===== src/rtl/seg7_pkg.sv =====
`default_nettype none
// ============================================================================
// seg7_pkg
// ----------------------------------------------------------------------------
// Shared definitions for the 4-digit 7-segment scan controller.
//   NUM_DIGITS    : number of multiplexed digits
//   scan_state_t  : per-slot phase (blank / on / off)
//   SEG_CODE_*    : active-high {g,f,e,d,c,b,a} glyphs for 0..F
//   SEG_OFF       : active-high all-dark segment word (dp included)
//   DIG_OFF       : active-high no-digit-selected strobe word
//   seg_code()    : nibble -> glyph lookup
// Revision: 1.0 - initial release
// ============================================================================
package seg7_pkg;

  localparam int NUM_DIGITS = 4;

  typedef enum logic [1:0] {
    S_BLANK = 2'd0,
    S_ON    = 2'd1,
    S_OFF   = 2'd2
  } scan_state_t;

  localparam logic [6:0] SEG_CODE_0 = 7'h3F;
  localparam logic [6:0] SEG_CODE_1 = 7'h06;
  localparam logic [6:0] SEG_CODE_2 = 7'h5B;
  localparam logic [6:0] SEG_CODE_3 = 7'h4F;
  localparam logic [6:0] SEG_CODE_4 = 7'h66;
  localparam logic [6:0] SEG_CODE_5 = 7'h6D;
  localparam logic [6:0] SEG_CODE_6 = 7'h7D;
  localparam logic [6:0] SEG_CODE_7 = 7'h07;
  localparam logic [6:0] SEG_CODE_8 = 7'h7F;
  localparam logic [6:0] SEG_CODE_9 = 7'h6F;
  localparam logic [6:0] SEG_CODE_A = 7'h77;
  localparam logic [6:0] SEG_CODE_B = 7'h7C;
  localparam logic [6:0] SEG_CODE_C = 7'h39;
  localparam logic [6:0] SEG_CODE_D = 7'h5E;
  localparam logic [6:0] SEG_CODE_E = 7'h79;
  localparam logic [6:0] SEG_CODE_F = 7'h71;

  localparam logic [7:0]            SEG_OFF = 8'h00;
  localparam logic [NUM_DIGITS-1:0] DIG_OFF = '0;

  function automatic logic [6:0] seg_code(input logic [3:0] nib);
    logic [6:0] code;
    case (nib)
      4'h0:    code = SEG_CODE_0;
      4'h1:    code = SEG_CODE_1;
      4'h2:    code = SEG_CODE_2;
      4'h3:    code = SEG_CODE_3;
      4'h4:    code = SEG_CODE_4;
      4'h5:    code = SEG_CODE_5;
      4'h6:    code = SEG_CODE_6;
      4'h7:    code = SEG_CODE_7;
      4'h8:    code = SEG_CODE_8;
      4'h9:    code = SEG_CODE_9;
      4'hA:    code = SEG_CODE_A;
      4'hB:    code = SEG_CODE_B;
      4'hC:    code = SEG_CODE_C;
      4'hD:    code = SEG_CODE_D;
      4'hE:    code = SEG_CODE_E;
      default: code = SEG_CODE_F;
    endcase
    return code;
  endfunction

endpackage
`default_nettype wire


===== src/rtl/seg7_hex_decode.sv =====
`default_nettype none
// ============================================================================
// seg7_hex_decode
// ----------------------------------------------------------------------------
// Combinational hex-digit decoder producing an active-high segment word.
// Ports:
//   nibble : 4-bit hex value to display
//   dp     : decimal point request
//   code   : {dp,g,f,e,d,c,b,a}, 1 = segment lit
// Revision: 1.0 - initial release
// ============================================================================
module seg7_hex_decode
  import seg7_pkg::*;
(
  input  logic [3:0] nibble,
  input  logic       dp,
  output logic [7:0] code
);

  always_comb begin
    code = {dp, seg_code(nibble)};
  end

endmodule
`default_nettype wire


===== src/rtl/seg7_scan_ctrl.sv =====
`default_nettype none
// ============================================================================
// seg7_scan_ctrl
// ----------------------------------------------------------------------------
// Time-multiplexed scan controller for a 4-digit 7-segment display with
// per-slot blanking, PWM brightness and tear-free frame commit.
// Ports:
//   clk, rst     : clock, synchronous active-high reset
//   frame_valid  : producer offers a frame on frame_*
//   frame_ready  : controller can accept a frame (pending buffer empty)
//   frame_data   : digit nibbles, [15:12] = digit 0 (leftmost)
//   frame_dp     : decimal points, bit 3 = digit 0
//   frame_blank  : force digit dark, bit 3 = digit 0
//   brightness   : 0 = dimmest .. 7 = full, sampled at slot start
//   seg          : {dp,g..a} of the selected digit (polarity per parameter)
//   seg_dig      : one-hot digit strobe, bit 3 = digit 0
//   frame_sync   : one-cycle pulse when a pending frame is committed
// Revision: 1.0 - initial release
// ============================================================================
module seg7_scan_ctrl
  import seg7_pkg::*;
#(
  parameter int DIV_SLOT       = 12500,
  parameter int BLANK_CYC      = 64,
  parameter bit SEG_ACTIVE_LOW = 1'b1,
  parameter bit DIG_ACTIVE_LOW = 1'b1
) (
  input  logic                  clk,
  input  logic                  rst,
  input  logic                  frame_valid,
  output logic                  frame_ready,
  input  logic [15:0]           frame_data,
  input  logic [NUM_DIGITS-1:0] frame_dp,
  input  logic [NUM_DIGITS-1:0] frame_blank,
  input  logic [2:0]            brightness,
  output logic [7:0]            seg,
  output logic [NUM_DIGITS-1:0] seg_dig,
  output logic                  frame_sync
);

  localparam int CNT_W = (DIV_SLOT > 1) ? $clog2(DIV_SLOT) : 1;
  // Wide enough for the (window * 8) product before the divide-by-8.
  localparam int LEN_W = $clog2(DIV_SLOT * 8 + 1);

  localparam logic [CNT_W-1:0]      CNT_MAX = CNT_W'(DIV_SLOT - 1);
  localparam logic [LEN_W-1:0]      BLANK_L = LEN_W'(BLANK_CYC);
  localparam logic [LEN_W-1:0]      WIN_L   = LEN_W'(DIV_SLOT - BLANK_CYC);
  localparam logic [7:0]            SEG_INV = SEG_ACTIVE_LOW ? 8'hFF : 8'h00;
  localparam logic [NUM_DIGITS-1:0] DIG_INV = DIG_ACTIVE_LOW ? '1 : '0;

  logic [CNT_W-1:0]      cnt;
  logic [1:0]            idx;
  scan_state_t           state;
  logic [LEN_W-1:0]      on_len;
  logic                  live;
  logic                  pending_full;
  logic [15:0]           pend_data, act_data;
  logic [NUM_DIGITS-1:0] pend_dp, pend_blank, act_dp, act_blank;

  logic                  wrap, boundary, xfer, commit;
  logic [CNT_W-1:0]      cnt_next;
  logic [LEN_W-1:0]      len_now, eff_len, on_end, cnt_next_l;
  logic [3:0]            cur_nib;
  logic                  cur_dp, cur_blank;
  logic [NUM_DIGITS-1:0] dig_onehot;
  logic [7:0]            dec_code;

  assign wrap       = (cnt == CNT_MAX);
  assign cnt_next   = wrap ? '0 : cnt + CNT_W'(1);
  assign cnt_next_l = LEN_W'(cnt_next);
  assign boundary   = wrap && (idx == 2'd3);
  assign commit     = boundary && pending_full;
  assign frame_ready = live && !pending_full;
  assign xfer       = frame_valid && frame_ready;

  assign len_now = (WIN_L * (LEN_W'(brightness) + LEN_W'(1))) >> 3;
  // During cnt==0 the slot's on_len register is still being loaded, so the
  // live value is used for any decision made in that cycle.
  assign eff_len = (cnt == '0) ? len_now : on_len;
  assign on_end  = BLANK_L + eff_len;

  assign dig_onehot = NUM_DIGITS'(4'b1000 >> idx);

  always_comb begin
    cur_nib   = act_data[15:12];
    cur_dp    = act_dp[3];
    cur_blank = act_blank[3];
    case (idx)
      2'd1: begin cur_nib = act_data[11:8]; cur_dp = act_dp[2]; cur_blank = act_blank[2]; end
      2'd2: begin cur_nib = act_data[7:4];  cur_dp = act_dp[1]; cur_blank = act_blank[1]; end
      2'd3: begin cur_nib = act_data[3:0];  cur_dp = act_dp[0]; cur_blank = act_blank[0]; end
      default: ;
    endcase
  end

  seg7_hex_decode u_decode (
    .nibble (cur_nib),
    .dp     (cur_dp),
    .code   (dec_code)
  );

  // Slot counter, digit index and per-slot phase. state always describes the
  // phase of the current cnt value, so transitions look at cnt_next.
  always_ff @(posedge clk) begin
    if (rst) begin
      cnt    <= '0;
      idx    <= 2'd0;
      state  <= S_BLANK;
      on_len <= '0;
    end else begin
      cnt <= cnt_next;
      if (cnt == '0) begin
        on_len <= len_now;
      end
      if (wrap) begin
        idx   <= idx + 2'd1;
        state <= (BLANK_CYC == 0) ? S_ON : S_BLANK;
      end else begin
        case (state)
          S_BLANK: if (cnt_next_l == BLANK_L) state <= S_ON;
          // At full brightness on_end equals DIV_SLOT and is never reached,
          // so the ON phase runs to the wrap.
          S_ON:    if (cnt_next_l == on_end)  state <= S_OFF;
          default: ;
        endcase
      end
    end
  end

  // Pending/active frame buffers. A commit only happens while pending is
  // full, which also holds frame_ready low, so commit and transfer never
  // coincide; a transfer on a boundary therefore waits for the next one.
  always_ff @(posedge clk) begin
    if (rst) begin
      live         <= 1'b0;
      pending_full <= 1'b0;
      pend_data    <= '0;
      pend_dp      <= '0;
      pend_blank   <= '0;
      act_data     <= '0;
      act_dp       <= '0;
      act_blank    <= '1;
    end else begin
      live <= 1'b1;
      if (commit) begin
        act_data     <= pend_data;
        act_dp       <= pend_dp;
        act_blank    <= pend_blank;
        pending_full <= 1'b0;
      end else if (xfer) begin
        pend_data    <= frame_data;
        pend_dp      <= frame_dp;
        pend_blank   <= frame_blank;
        pending_full <= 1'b1;
      end
    end
  end

  // Registered pin drivers with polarity folded in.
  always_ff @(posedge clk) begin
    if (rst) begin
      seg        <= SEG_OFF ^ SEG_INV;
      seg_dig    <= DIG_OFF ^ DIG_INV;
      frame_sync <= 1'b0;
    end else begin
      frame_sync <= commit;
      if ((state == S_ON) && !cur_blank) begin
        seg     <= dec_code ^ SEG_INV;
        seg_dig <= dig_onehot ^ DIG_INV;
      end else begin
        seg     <= SEG_OFF ^ SEG_INV;
        seg_dig <= DIG_OFF ^ DIG_INV;
      end
    end
  end

endmodule
`default_nettype wire


===== config.mk =====
export PLATFORM = ihp-sg13g2
export DESIGN_NAME = seg7_scan_ctrl
export DESIGN_NICKNAME = d
export VERILOG_FILES = /design/src/rtl/seg7_pkg.sv /design/src/rtl/seg7_hex_decode.sv /design/src/rtl/seg7_scan_ctrl.sv
export SDC_FILE = /design/constraint.sdc
export NUM_CORES = 1
export LEC_CHECK = 0
export BUFFER_PORTS_ARGS = -buffer_cell sg13g2_buf_2
export CORE_ASPECT_RATIO = 0.6
export CORE_MARGIN = 20
export CORE_UTILIZATION = 32
export CTS_CLUSTER_SIZE = 6
export DETAILED_ROUTE_END_ITERATION = 10
export PLACE_DENSITY_LB_ADDON = 0.05
export SYNTH_ARGS = -nofsm -noshare
export SYNTH_HDL_FRONTEND = slang
export SYNTH_SLANG_ARGS = --single-unit
export TNS_END_PERCENT = 30

===== constraint.sdc =====
create_clock -name clk -period 1.9 [get_ports clk]
set_input_delay 0 -clock clk [delete_from_list [all_inputs] [get_ports clk]]
set_output_delay 0 -clock clk [all_outputs]
set_load 0.01 [all_outputs]

==> metrics.md, run 1 <==
| Metric | Value |
|---|---|
| Leakage power of the design | `1.15 uW` |
| Worst-path clk slew | `30 ps` |
| Number of core rows | `35` |
| Number of hold-slack violations in the final timing report | `0` |
| Number of library cell types mapped by synthesis | `39` |
| Hold Path Sink | `on_len[0]` |
| Worst r2r dst | `state[1]` |
| Primary FF master, synth | `sg13g2_dfrbpq_1` |
| Seq/Total Area, Yosys | `48.8%` |
| Reg-to-reg critical path startpoint | `cnt[4]` |
| Global-route total usage across every layer | `6.17%` |
| Cells on Worst Hold Path | `4` |
| Arr. time, crit path | `1990 ps` |
| Ranking of synthesized cells by instance count | `125 x sg13g2_nand2_1, 98 x sg13g2_dfrbpq_1, 70 x sg13g2_a21oi_1, 48 x sg13g2_nor2_1, 34 x sg13g2_buf_1` |
| Sw Ratio | `17.8%` |
| Clock power share | `37.7%` |
| Area occupied by multi-input gates | `4350 um^2` |
| Syn Std Cell Area | `9830 um^2` |
| Cell at the root of the clock tree | `sg13g2_buf_8` |
| # H-tree levels | `4` |
| Critical-path cell list | `buf_2, and4_2, nand2_1, xor2_1, buf_8, or3_1, a221oi_1, nand4_1, or4_1, a21oi_2` |
| Syn avg cell area | `16.1 um^2` |
| Crit end category | `flip-flop` |
| Pint | `4270 uW` |
| Largest net degree at the start of global routing | `17` |
| Number of DRC markers after the initial detailed-route iteration | `159` |
| Type of element launching the critical path | `flip-flop` |
| Final period utilization | `95.7%` |
| Count of final setup violators | `0` |
| Area growth from synthesis to final layout | `25.0%` |
| Starting density of the core | `32.9%` |
| # placed instances | `775` |
| Hold crit path type | `in2reg` |
| Measured slew at the worst slew-check pin | `294 ps` |
| Max Freq | `0.550 GHz` |
| Portion of total power attributed to combinational logic | `7.5%` |
| Net load switching power | `924 uW` |
| Leading cell type by number of instances after synthesis | `sg13g2_nand2_1` |
| Buffering stage count on the worst path with inverters included | `2` |
| Register bit total from synthesis | `98` |
| Sequential Power Share | `54.8%` |
| Number of detailed-route iterations in the first pass | `4` |
| DRC violations left | `0` |
| Crit path largest cell delay | `260 ps` |
| Deepest clock path buffer count | `2` |
| Layout cell share with drive strength beyond 1 | `10.7%` |
| Port Buffer Count | `43` |
| Die X-Extent | `266 um` |
| Tap cell count | `0` |
| Seq. cell area | `4800 um^2` |
| Dominant cell type by area after synthesis | `sg13g2_dfrbpq_1` |
| Design Power | `5200 uW` |
| Maximum fanout encountered on the critical timing path | `8` |
| Height of the die | `176 um` |
| Number of buffers inserted during clock tree synthesis | `17` |
| Boundary Pins | `44` |
| Core region area | `29900 um^2` |
| Critical setup path kind | `reg2reg` |
| Drt total wl | `21200 um` |
| Clock skew | `5.22 ps` |
| Critical hold path startpoint | `brightness[0]` |
| Vias post-DR | `4525` |
| Post-detail-place hpwl | `16900 um` |
| Layout net count | `856` |
| Max_slew headroom | `88.3%` |
| Outcome | `finished with violations` |
| Number of antenna violations at the first check in global routing | `0` |
| Final weighted congestion of routability-driven global placement | `0.493` |
| Max-Cap Viols | `0` |
| Number of sinks driven by the clock tree | `98` |
| Routed via count divided by cell count | `5.40` |
| Detail Route Antenna Nets | `0` |
| Maximum vdd drop | `16800 uV` |
| R2r worst-path depth | `10` |
| Pins over their fanout limit | `1` |
| Highest-delay cell along the critical path | `sg13g2_or4_1` |
| TritonCTS clock tree | `done` |
| Number of inserted filler cells in the final layout | `1903` |
| Violated checks | `fanout limit` |
| Area share of the leading cell type in the synthesized netlist | `48.8%` |
| Post-layout minimum cycle time | `1820 ps` |
| Global-route wire length before repair | `32800 um` |
| Routed wire per std cell | `25.3 um` |
| WP data required | `2070 ps` |
| Total count of max-transition violations in the final report | `0` |
| Slack of the worst reg-to-reg path | `80 ps` |
| Mapped Cells | `610` |
| CP top delay family | `simple AND/OR/NAND/NOR gates` |
| Clk Latency, worst-skew pair | `300 ps` |
| Number of synthesis warnings | `1` |
| Top area cells in the synthesized netlist | `sg13g2_dfrbpq_1 49%, sg13g2_nand2_1 9.2%, sg13g2_a21oi_1 6.5%, sg13g2_nor2_1 3.5%, sg13g2_xnor2_1 2.7%` |
| Power per cell area | `423 nW/um^2` |
| Overall die area | `46800 um^2` |
| Antenna cells | `0` |
| Final cell count without fillers | `838` |
| Final global-route overflow total | `0` |
| Via count of the first global-routing pass | `4998` |
==> layout make-up <==
type	instances	area share, %
sequential	98	39.1
multi-input combinational	446	35.4
tie	98	5.79
inverter	12	0.532
clock buffer	17	6.10
clock inverter	14	0.620
timing repair buffer	153	12.4
==> what timing repair did <==
item	in CTS	in global routing
setup buffers	0	6
hold buffers	26	0
resized for setup	0	4
endpoints found under the hold margin	27	0
endpoints found under the setup margin	0	2
==> worst max-delay path by stage <==
| stage | end | depth (start not counted) | startpoint |
|---|---|---|---|
| 6_report | state[1] | 10 | cnt[4] |
| 3_5_place_dp | state[1] | 9 | cnt[4] |
| 2_1_floorplan | state[0] | 11 | cnt[5] |
| 5_1_grt | state[1] | 9 | cnt[3] |
| 4_1_cts | state[1] | 9 | cnt[4] |
| 3_3_place_gp | state[0] | 9 | cnt[4] |
==> power groups by stage <==
stage               logic [uW]  clock network, uW  registers, uW
global route               436               2080           2850
detailed placement         347                  0           2870
finish                     390               1960           2850
floorplan                  253                  0           2860
CTS                        381               2010           2850
global placement           348                  0           2870
==> per-stage QoR <==
step           utilization, %  cell area, um^2  worst slack [ps]  hold slack, ps  TNS [ps]
2_1_floorplan               -            10500               251             106         0
6_report                 41.1            12300              81.0            30.4         0
3_5_place_dp             36.6            10900              54.8             177         0
4_1_cts                  40.8            12200              19.0            18.7         0
3_3_place_gp             36.6            10900              48.6             173         0
5_1_grt                  41.1            12300             -10.4            18.2     -18.4
==> cell families (layout without fill, tap and decap cells) <==
group / Yosys count / count (layout) / share of synthesized area [%]
AO/OA/AOI/OAI: 111 / 111 / 11.1
XOR/XNOR: 27 / 27 / 3.99
buffers and inverters: 65 / 196 / 6.81
flip-flops: 98 / 98 / 48.8
multiplexers: 12 / 12 / 3.23
other: 1 / 98 / 0.0738
AND/OR/NAND/NOR: 296 / 296 / 26.0
==> state kept, by name (all words and copies together) (netlist names) <==
name / count
act_dp: 4
state: 2
cnt: 14
idx: 2
on_len: 17
pend_blank: 4
act_blank: 4
live: 1
frame_sync: 1
pend_dp: 4
seg: 8
pend_data: 16
pending_full: 1
act_data: 16
seg_dig: 4
==> worst reg2reg max path, stage delays in order, from the launching register on <==
cell and delay [ps]:
sg13g2_dfrbpq_1 200, sg13g2_buf_2 140, sg13g2_and4_2 230, sg13g2_nand2_1 90
sg13g2_xor2_1 130, sg13g2_buf_8 100, sg13g2_or3_1 140, sg13g2_a221oi_1 180
sg13g2_nand4_1 140, sg13g2_or4_1 260, sg13g2_a21oi_2 80
==> placed cells by master, fill, tap and decap left out, drive strengths merged, types with 9 or more instances in the layout <==
master and n:
nand3 25, xnor2 18, buf 144, tiehi 98
dfrbpq 98, dlygate4sd3 26, inv 26, nor2 52
nor3 14, nor2b 13, a21oi 71, o21ai 23
a221oi 10, and2 10, nand2b 11, nand2 125
nand4 12, xor2 9
==> layer usage <==
layer / up-vias / wire, um / track usage (%)
Metal5: - / 0 / 0
Metal4: 0 / 270 / 0
Metal3: 48 / 11900 / 12.6
Metal2: 1987 / 9020 / 11.9
Metal1: 2490 / - / -
Note: power is estimated with default switching activity, not from simulation.
==> run 2: changes to the inputs <==
CTS_CLUSTER_DIAMETER = 100   (was unset)
clock period = 1.45 ns   (was 1.9 ns; I/O delays follow)
==> run 2 against run 1 <==
- global-route usage rose by 0.33 points
- via count rose by 6.5%
- core utilization rose by 3.4 points
- die area did not move
- first-iteration DRC count rose by 1.3%
- hold slack improved by 21 ps
- wire length rose by 5.3%
- fmax fell by 0.77%
- setup slack got worse by 460 ps
- the flow finishes with violations (fanout limit, setup timing)
- sequential cell count did not move
==> metrics.md, run 2 (same netlist as run 1, synthesis figures left out) <==
| Metric | Value |
|---|---|
| Critical setup path kind | `reg2reg` |
| Post-layout minimum cycle time | `1830 ps` |
| Outcome | `finished with violations` |
| Post-detail-place hpwl | `18100 um` |
| Final global-route overflow total | `0` |
| Number of detailed-route iterations in the first pass | `4` |
| Antenna cells | `0` |
| Layout cell share with drive strength beyond 1 | `18.6%` |
| Via count of the first global-routing pass | `5299` |
| Maximum vdd drop | `10800 uV` |
| Detail Route Antenna Nets | `0` |
| Deepest clock path buffer count | `2` |
| Tap cell count | `0` |
| Slack of the worst reg-to-reg path | `-380 ps` |
| Drt total wl | `22300 um` |
| Boundary Pins | `44` |
| Global-route total usage across every layer | `6.50%` |
| Largest net degree at the start of global routing | `17` |
| Hold crit path type | `in2reg` |
| Largest register by flop count | `on_len` |
| Type of element launching the critical path | `flip-flop` |
| Metal4 wire len | `92 um` |
| Worst path setup slack after routing | `-383 ps` |
| Hold slack | `51.1 ps` |
| # placed instances | `837` |
| Final weighted congestion of routability-driven global placement | `0.523` |
| Number of flip-flops in the largest register | `17` |
| Routed wire per std cell | `24.7 um` |
| Final period utilization | `126%` |
| Number of antenna violations at the first check in global routing | `0` |
| Total count of max-transition violations in the final report | `0` |
| Max-Cap Viols | `0` |
| Global-route wire length before repair | `34500 um` |
| Count of final setup violators | `28` |
| Port Buffer Count | `43` |
| Registers with the most flip-flops | `on_len (17), act_data (16), pend_data (16)` |
| Max_slew headroom | `87.2%` |
| Clock skew | `4.31 ps` |
| Vias post-DR | `4817` |
| Cell at the root of the clock tree | `sg13g2_buf_8` |
| Crit end category | `flip-flop` |
| Maximum fanout encountered on the critical timing path | `4` |
| Overall die area | `46800 um^2` |
| Core region area | `29900 um^2` |
| Number of buffers inserted during clock tree synthesis | `17` |
| DRC violations left | `0` |
| Worst-path clk slew | `30 ps` |
| Leakage power of the design | `1.11 uW` |
| Top library cells by usage in the layout, fill and taps aside | `114 x sg13g2_buf_1, 98 x sg13g2_tiehi, 93 x sg13g2_nand2_1, 88 x sg13g2_dfrbpq_1, 60 x sg13g2_buf_2` |
| Wire length the detailed router placed on Metal2 | `9500 um` |
| Number of DRC markers after the initial detailed-route iteration | `161` |
| Height of the die | `176 um` |
| TritonCTS clock tree | `done` |
| Routed via count divided by cell count | `5.32` |
| Starting density of the core | `32.9%` |
| Layout net count | `923` |
| Final cell count without fillers | `905` |
| Pins over their fanout limit | `1` |
| Most common cell after layout, fill and taps aside | `sg13g2_buf_1` |
| Top routing layer in use | `Metal4` |
| # H-tree levels | `4` |
| Number of hold-slack violations in the final timing report | `0` |
| Number of sinks driven by the clock tree | `98` |
| Number of core rows | `35` |
| Power per cell area | `515 nW/um^2` |
| Max Freq | `0.546 GHz` |
| Clk Latency, worst-skew pair | `300 ps` |
| Arr. time, crit path | `2020 ps` |
| Routed Metal3 length | `12700 um` |
| WP data required | `1630 ps` |
| Area growth from synthesis to final layout | `35.4%` |
| Die X-Extent | `266 um` |
| Violated checks | `fanout limit, setup timing` |
| Measured slew at the worst slew-check pin | `321 ps` |
| Unrepaired setup endpoints after global routing | `true` |
[run 2: report_power, final]
group | switching, uW | internal [uW] | total, uW
registers | 36.0 | 3690 | 3730
logic | 315 | 265 | 580
clock network | 864 | 1680 | 2540
[run 2: through the flow]
step	power, uW	TNS (ps)	cell area (um^2)	setup slack, ps	utilization, %
6_report	6850	-1840	13300	-383	44.5
5_1_grt	7100	-3480	13300	-455	44.5
4_1_cts	6910	-2190	13100	-334	43.8
3_5_place_dp	4270	-4950	11500	-384	38.5
3_3_place_gp	4270	-4930	11500	-384	38.5
2_1_floorplan	4080	-289	10500	-148	-
[run 2: final cells by class]
class	count	area, um^2
tie	98	711
fill	1849	16600
timing repair buffer	220	2330
inverter	12	65.3
clock buffer	17	749
clock inverter	14	76.2
multi-input combinational	446	4560
sequential	98	4820
[run 2: per-layer routing]
layer / vias up / GRT usage, %
Metal1: 2636 / -
Metal2: 2143 / 12.1
Metal3: 38 / 13.7
Metal4: 0 / 0
Metal5: - / 0
[run 2: critical path, cell delays in order (launching register included)]
cell	delay (ps)
sg13g2_dfrbpq_2	180
sg13g2_or4_1	230
sg13g2_or2_2	190
sg13g2_buf_1	90
sg13g2_buf_1	90
sg13g2_nor4_1	170
sg13g2_a221oi_1	80
sg13g2_a221oi_1	290
sg13g2_o21ai_1	110
sg13g2_or4_1	210
sg13g2_nor2b_1	90
[run 2: path summary, 6_finish.rpt]
kind	from	endpoint	depth (start not counted)
worst max-delay path	cnt[10]	state[0]	10
worst min-delay path	brightness[0]	on_len[0]	4
worst max register to register	cnt[10]	state[0]	10
worst min register to register	on_len[16]	on_len[16]	1
[run 2: repair_timing]
action	CTS	global route
hold buffers	27	0
endpoints found under the hold margin	24	0
pin swaps	23	10
setup buffers	5	6
gates resized for setup	44	40
endpoints found under the setup margin	34	41
==> run 3: changes to the inputs <==
CTS_BUF_LIST = sg13g2_buf_16   (was unset)
==> run 3 against run 2 <==
- the flow still finishes with violations (fanout limit, setup timing)
- non-clock buffer count shrank 4
- fmax rose by 0.55%
- combinational power down 0.7%
- clock power rose by 2%
- die area unchanged
- register-to-register slack hardly changed
- wire length shrank 0.18%
- clock skew about the same
==> metrics.md, run 3 (same netlist as run 1, synthesis figures left out) <==
| Metric | Value |
|---|---|
| Via count of the first global-routing pass | `5289` |
| Final weighted congestion of routability-driven global placement | `0.523` |
| Largest net degree at the start of global routing | `17` |
| TritonCTS clock tree | `done` |
| Sw Ratio | `17.6%` |
| Post-detail-place hpwl | `18100 um` |
| Number of buffers inserted during clock tree synthesis | `17` |
| Critical setup path kind | `reg2reg` |
| Number of detailed-route iterations in the first pass | `4` |
| Drt total wl | `22300 um` |
| Global-route total usage across every layer | `6.49%` |
| Clk Latency, worst-skew pair | `220 ps` |
| Pint | `5680 uW` |
| Number of sinks driven by the clock tree | `98` |
| Vias post-DR | `4793` |
| Core region area | `29900 um^2` |
| Global-route wire length before repair | `34500 um` |
| Type of element launching the critical path | `flip-flop` |
| Number of DRC markers after the initial detailed-route iteration | `161` |
| Sequential Power Share | `54.1%` |
| Top library cells by usage in the layout, fill and taps aside | `115 x sg13g2_buf_1, 105 x sg13g2_nand2_1, 98 x sg13g2_tiehi, 88 x sg13g2_dfrbpq_1` |
| Max-Cap Viols | `0` |
| Detail Route Antenna Nets | `0` |
| Portion of total power attributed to combinational logic | `8.4%` |
| Layout cell share with drive strength beyond 1 | `16.6%` |
| Leakage power of the design | `1.11 uW` |
| Unrepaired setup endpoints after global routing | `true` |
| Outcome | `finished with violations` |
| Hold slack | `73.3 ps` |
| Number of hold-slack violations in the final timing report | `0` |
| Maximum fanout encountered on the critical timing path | `4` |
| Arr. time, crit path | `1920 ps` |
| Registers with the most flip-flops | `on_len (17), act_data (16), pend_data (16)` |
| DRC violations left | `0` |
| Final global-route overflow total | `0` |
| Max Freq | `0.549 GHz` |
| Deepest clock path buffer count | `2` |
| Post-layout utilization of the core | `43.8%` |
| Measured slew at the worst slew-check pin | `317 ps` |
| Most common cell after layout, fill and taps aside | `sg13g2_buf_1` |
| Height of the die | `176 um` |
| Count of final setup violators | `28` |
| Hold crit path type | `in2reg` |
| Post-layout minimum cycle time | `1820 ps` |
| Worst path setup slack after routing | `-373 ps` |
| Worst-path clk slew | `30 ps` |
| Tap cell count | `0` |
| Clock power share | `37.5%` |
| Routed wire per std cell | `24.7 um` |
| WP data required | `1550 ps` |
| Largest register by flop count | `on_len` |
| # H-tree levels | `4` |
| Clock skew | `4.08 ps` |
| Overall die area | `46800 um^2` |
| Number of antenna violations at the first check in global routing | `0` |
| Placement-stage worst setup slack | `-384 ps` |
| Max_slew headroom | `87.3%` |
| Power per cell area | `526 nW/um^2` |
| Number of flip-flops in the largest register | `17` |
| Pins over their fanout limit | `1` |
| Cell at the root of the clock tree | `sg13g2_buf_16` |
| Final period utilization | `126%` |
| Total count of max-transition violations in the final report | `0` |
| Violated checks | `fanout limit, setup timing` |
| Maximum vdd drop | `10700 uV` |
| Layout net count | `919` |
| Antenna cells | `0` |
| Routed via count divided by cell count | `5.32` |
| Crit end category | `flip-flop` |
| Net load switching power | `1220 uW` |
| Boundary Pins | `44` |
| Starting density of the core | `32.9%` |
| Number of core rows | `35` |
| Area growth from synthesis to final layout | `33.4%` |
| Final total negative setup slack | `-1570 ps` |
| Die X-Extent | `266 um` |
| Port Buffer Count | `43` |
| Number of inserted filler cells in the final layout | `1865` |
-- run 3: cell count changes in the layout (fill, tap and decap cells not counted), sizes merged --
cell / delta
dlygate4sd3: -3
buf: -1
-- run 3: path summary, 6_finish.rpt --
path	from	end	slack, ps	cells past startpoint
setup / recovery	cnt[10]	state[0]	-370	10
hold / removal	frame_valid	pend_data[13]	70	4
setup reg to reg	cnt[10]	state[0]	-370	10
hold reg to reg	on_len[16]	on_len[16]	290	1
-- run 3: power groups by stage --
| stage | combinational, uW | clock, uW | sequential (uW) |
|---|---|---|---|
| detailed placement | 516 | 0 | 3760 |
| finish | 576 | 2590 | 3730 |
| global route | 641 | 2760 | 3740 |
| floorplan | 333 | 0 | 3750 |
| CTS | 558 | 2660 | 3730 |
| global placement | 515 | 0 | 3760 |
-- run 3: area by class of cell --
class	count	area [um^2]	area share, %
tie	98	711	5.42
clock buffer	17	771	5.88
inverter	12	65.3	0.498
multi-input combinational	446	4490	34.3
sequential	98	4820	36.8
clock inverter	14	76.2	0.581
timing repair buffer	216	2180	16.6
-- run 3: critical path, cell delays in order, from the launching register on --
cell             delay [ps]
sg13g2_dfrbpq_2         180
sg13g2_or4_1            230
sg13g2_or2_2            190
sg13g2_buf_1             90
sg13g2_buf_1             90
sg13g2_nor4_1           170
sg13g2_a221oi_1          80
sg13g2_a221oi_1         290
sg13g2_o21ai_1          110
sg13g2_or4_1            200
sg13g2_nor2b_1           80
-- run 3: per-layer routing --
metal | vias to the layer above | wire length, um | share of wire (%) | global-route usage [%]
Metal5 | - | 0 | 0 | 0
Metal2 | 2126 | 9480 | 43 | 12.2
Metal4 | 0 | 89 | 0.40 | 0
Metal3 | 40 | 12700 | 57 | 13.5
Metal1 | 2627 | - | - | -
-- run 3: metrics by stage --
step | area, um^2 | cells | power, uW
global placement | 11500 | 837 | 4270
floorplan | 10500 | 707 | 4080
global route | 13100 | 901 | 7140
finish | 13100 | 901 | 6900
detailed placement | 11500 | 837 | 4270
CTS | 12900 | 896 | 6940
-- run 3: timing repair --
action                                 in CTS  in global routing
setup endpoints to repair                  34                 35
setup buffers                               4                  5
pin swaps                                  11                 11
hold buffers                               24                  0
gates resized for setup                    25                 34
gates cloned                                0                  0
endpoints found under the hold margin      24                  0
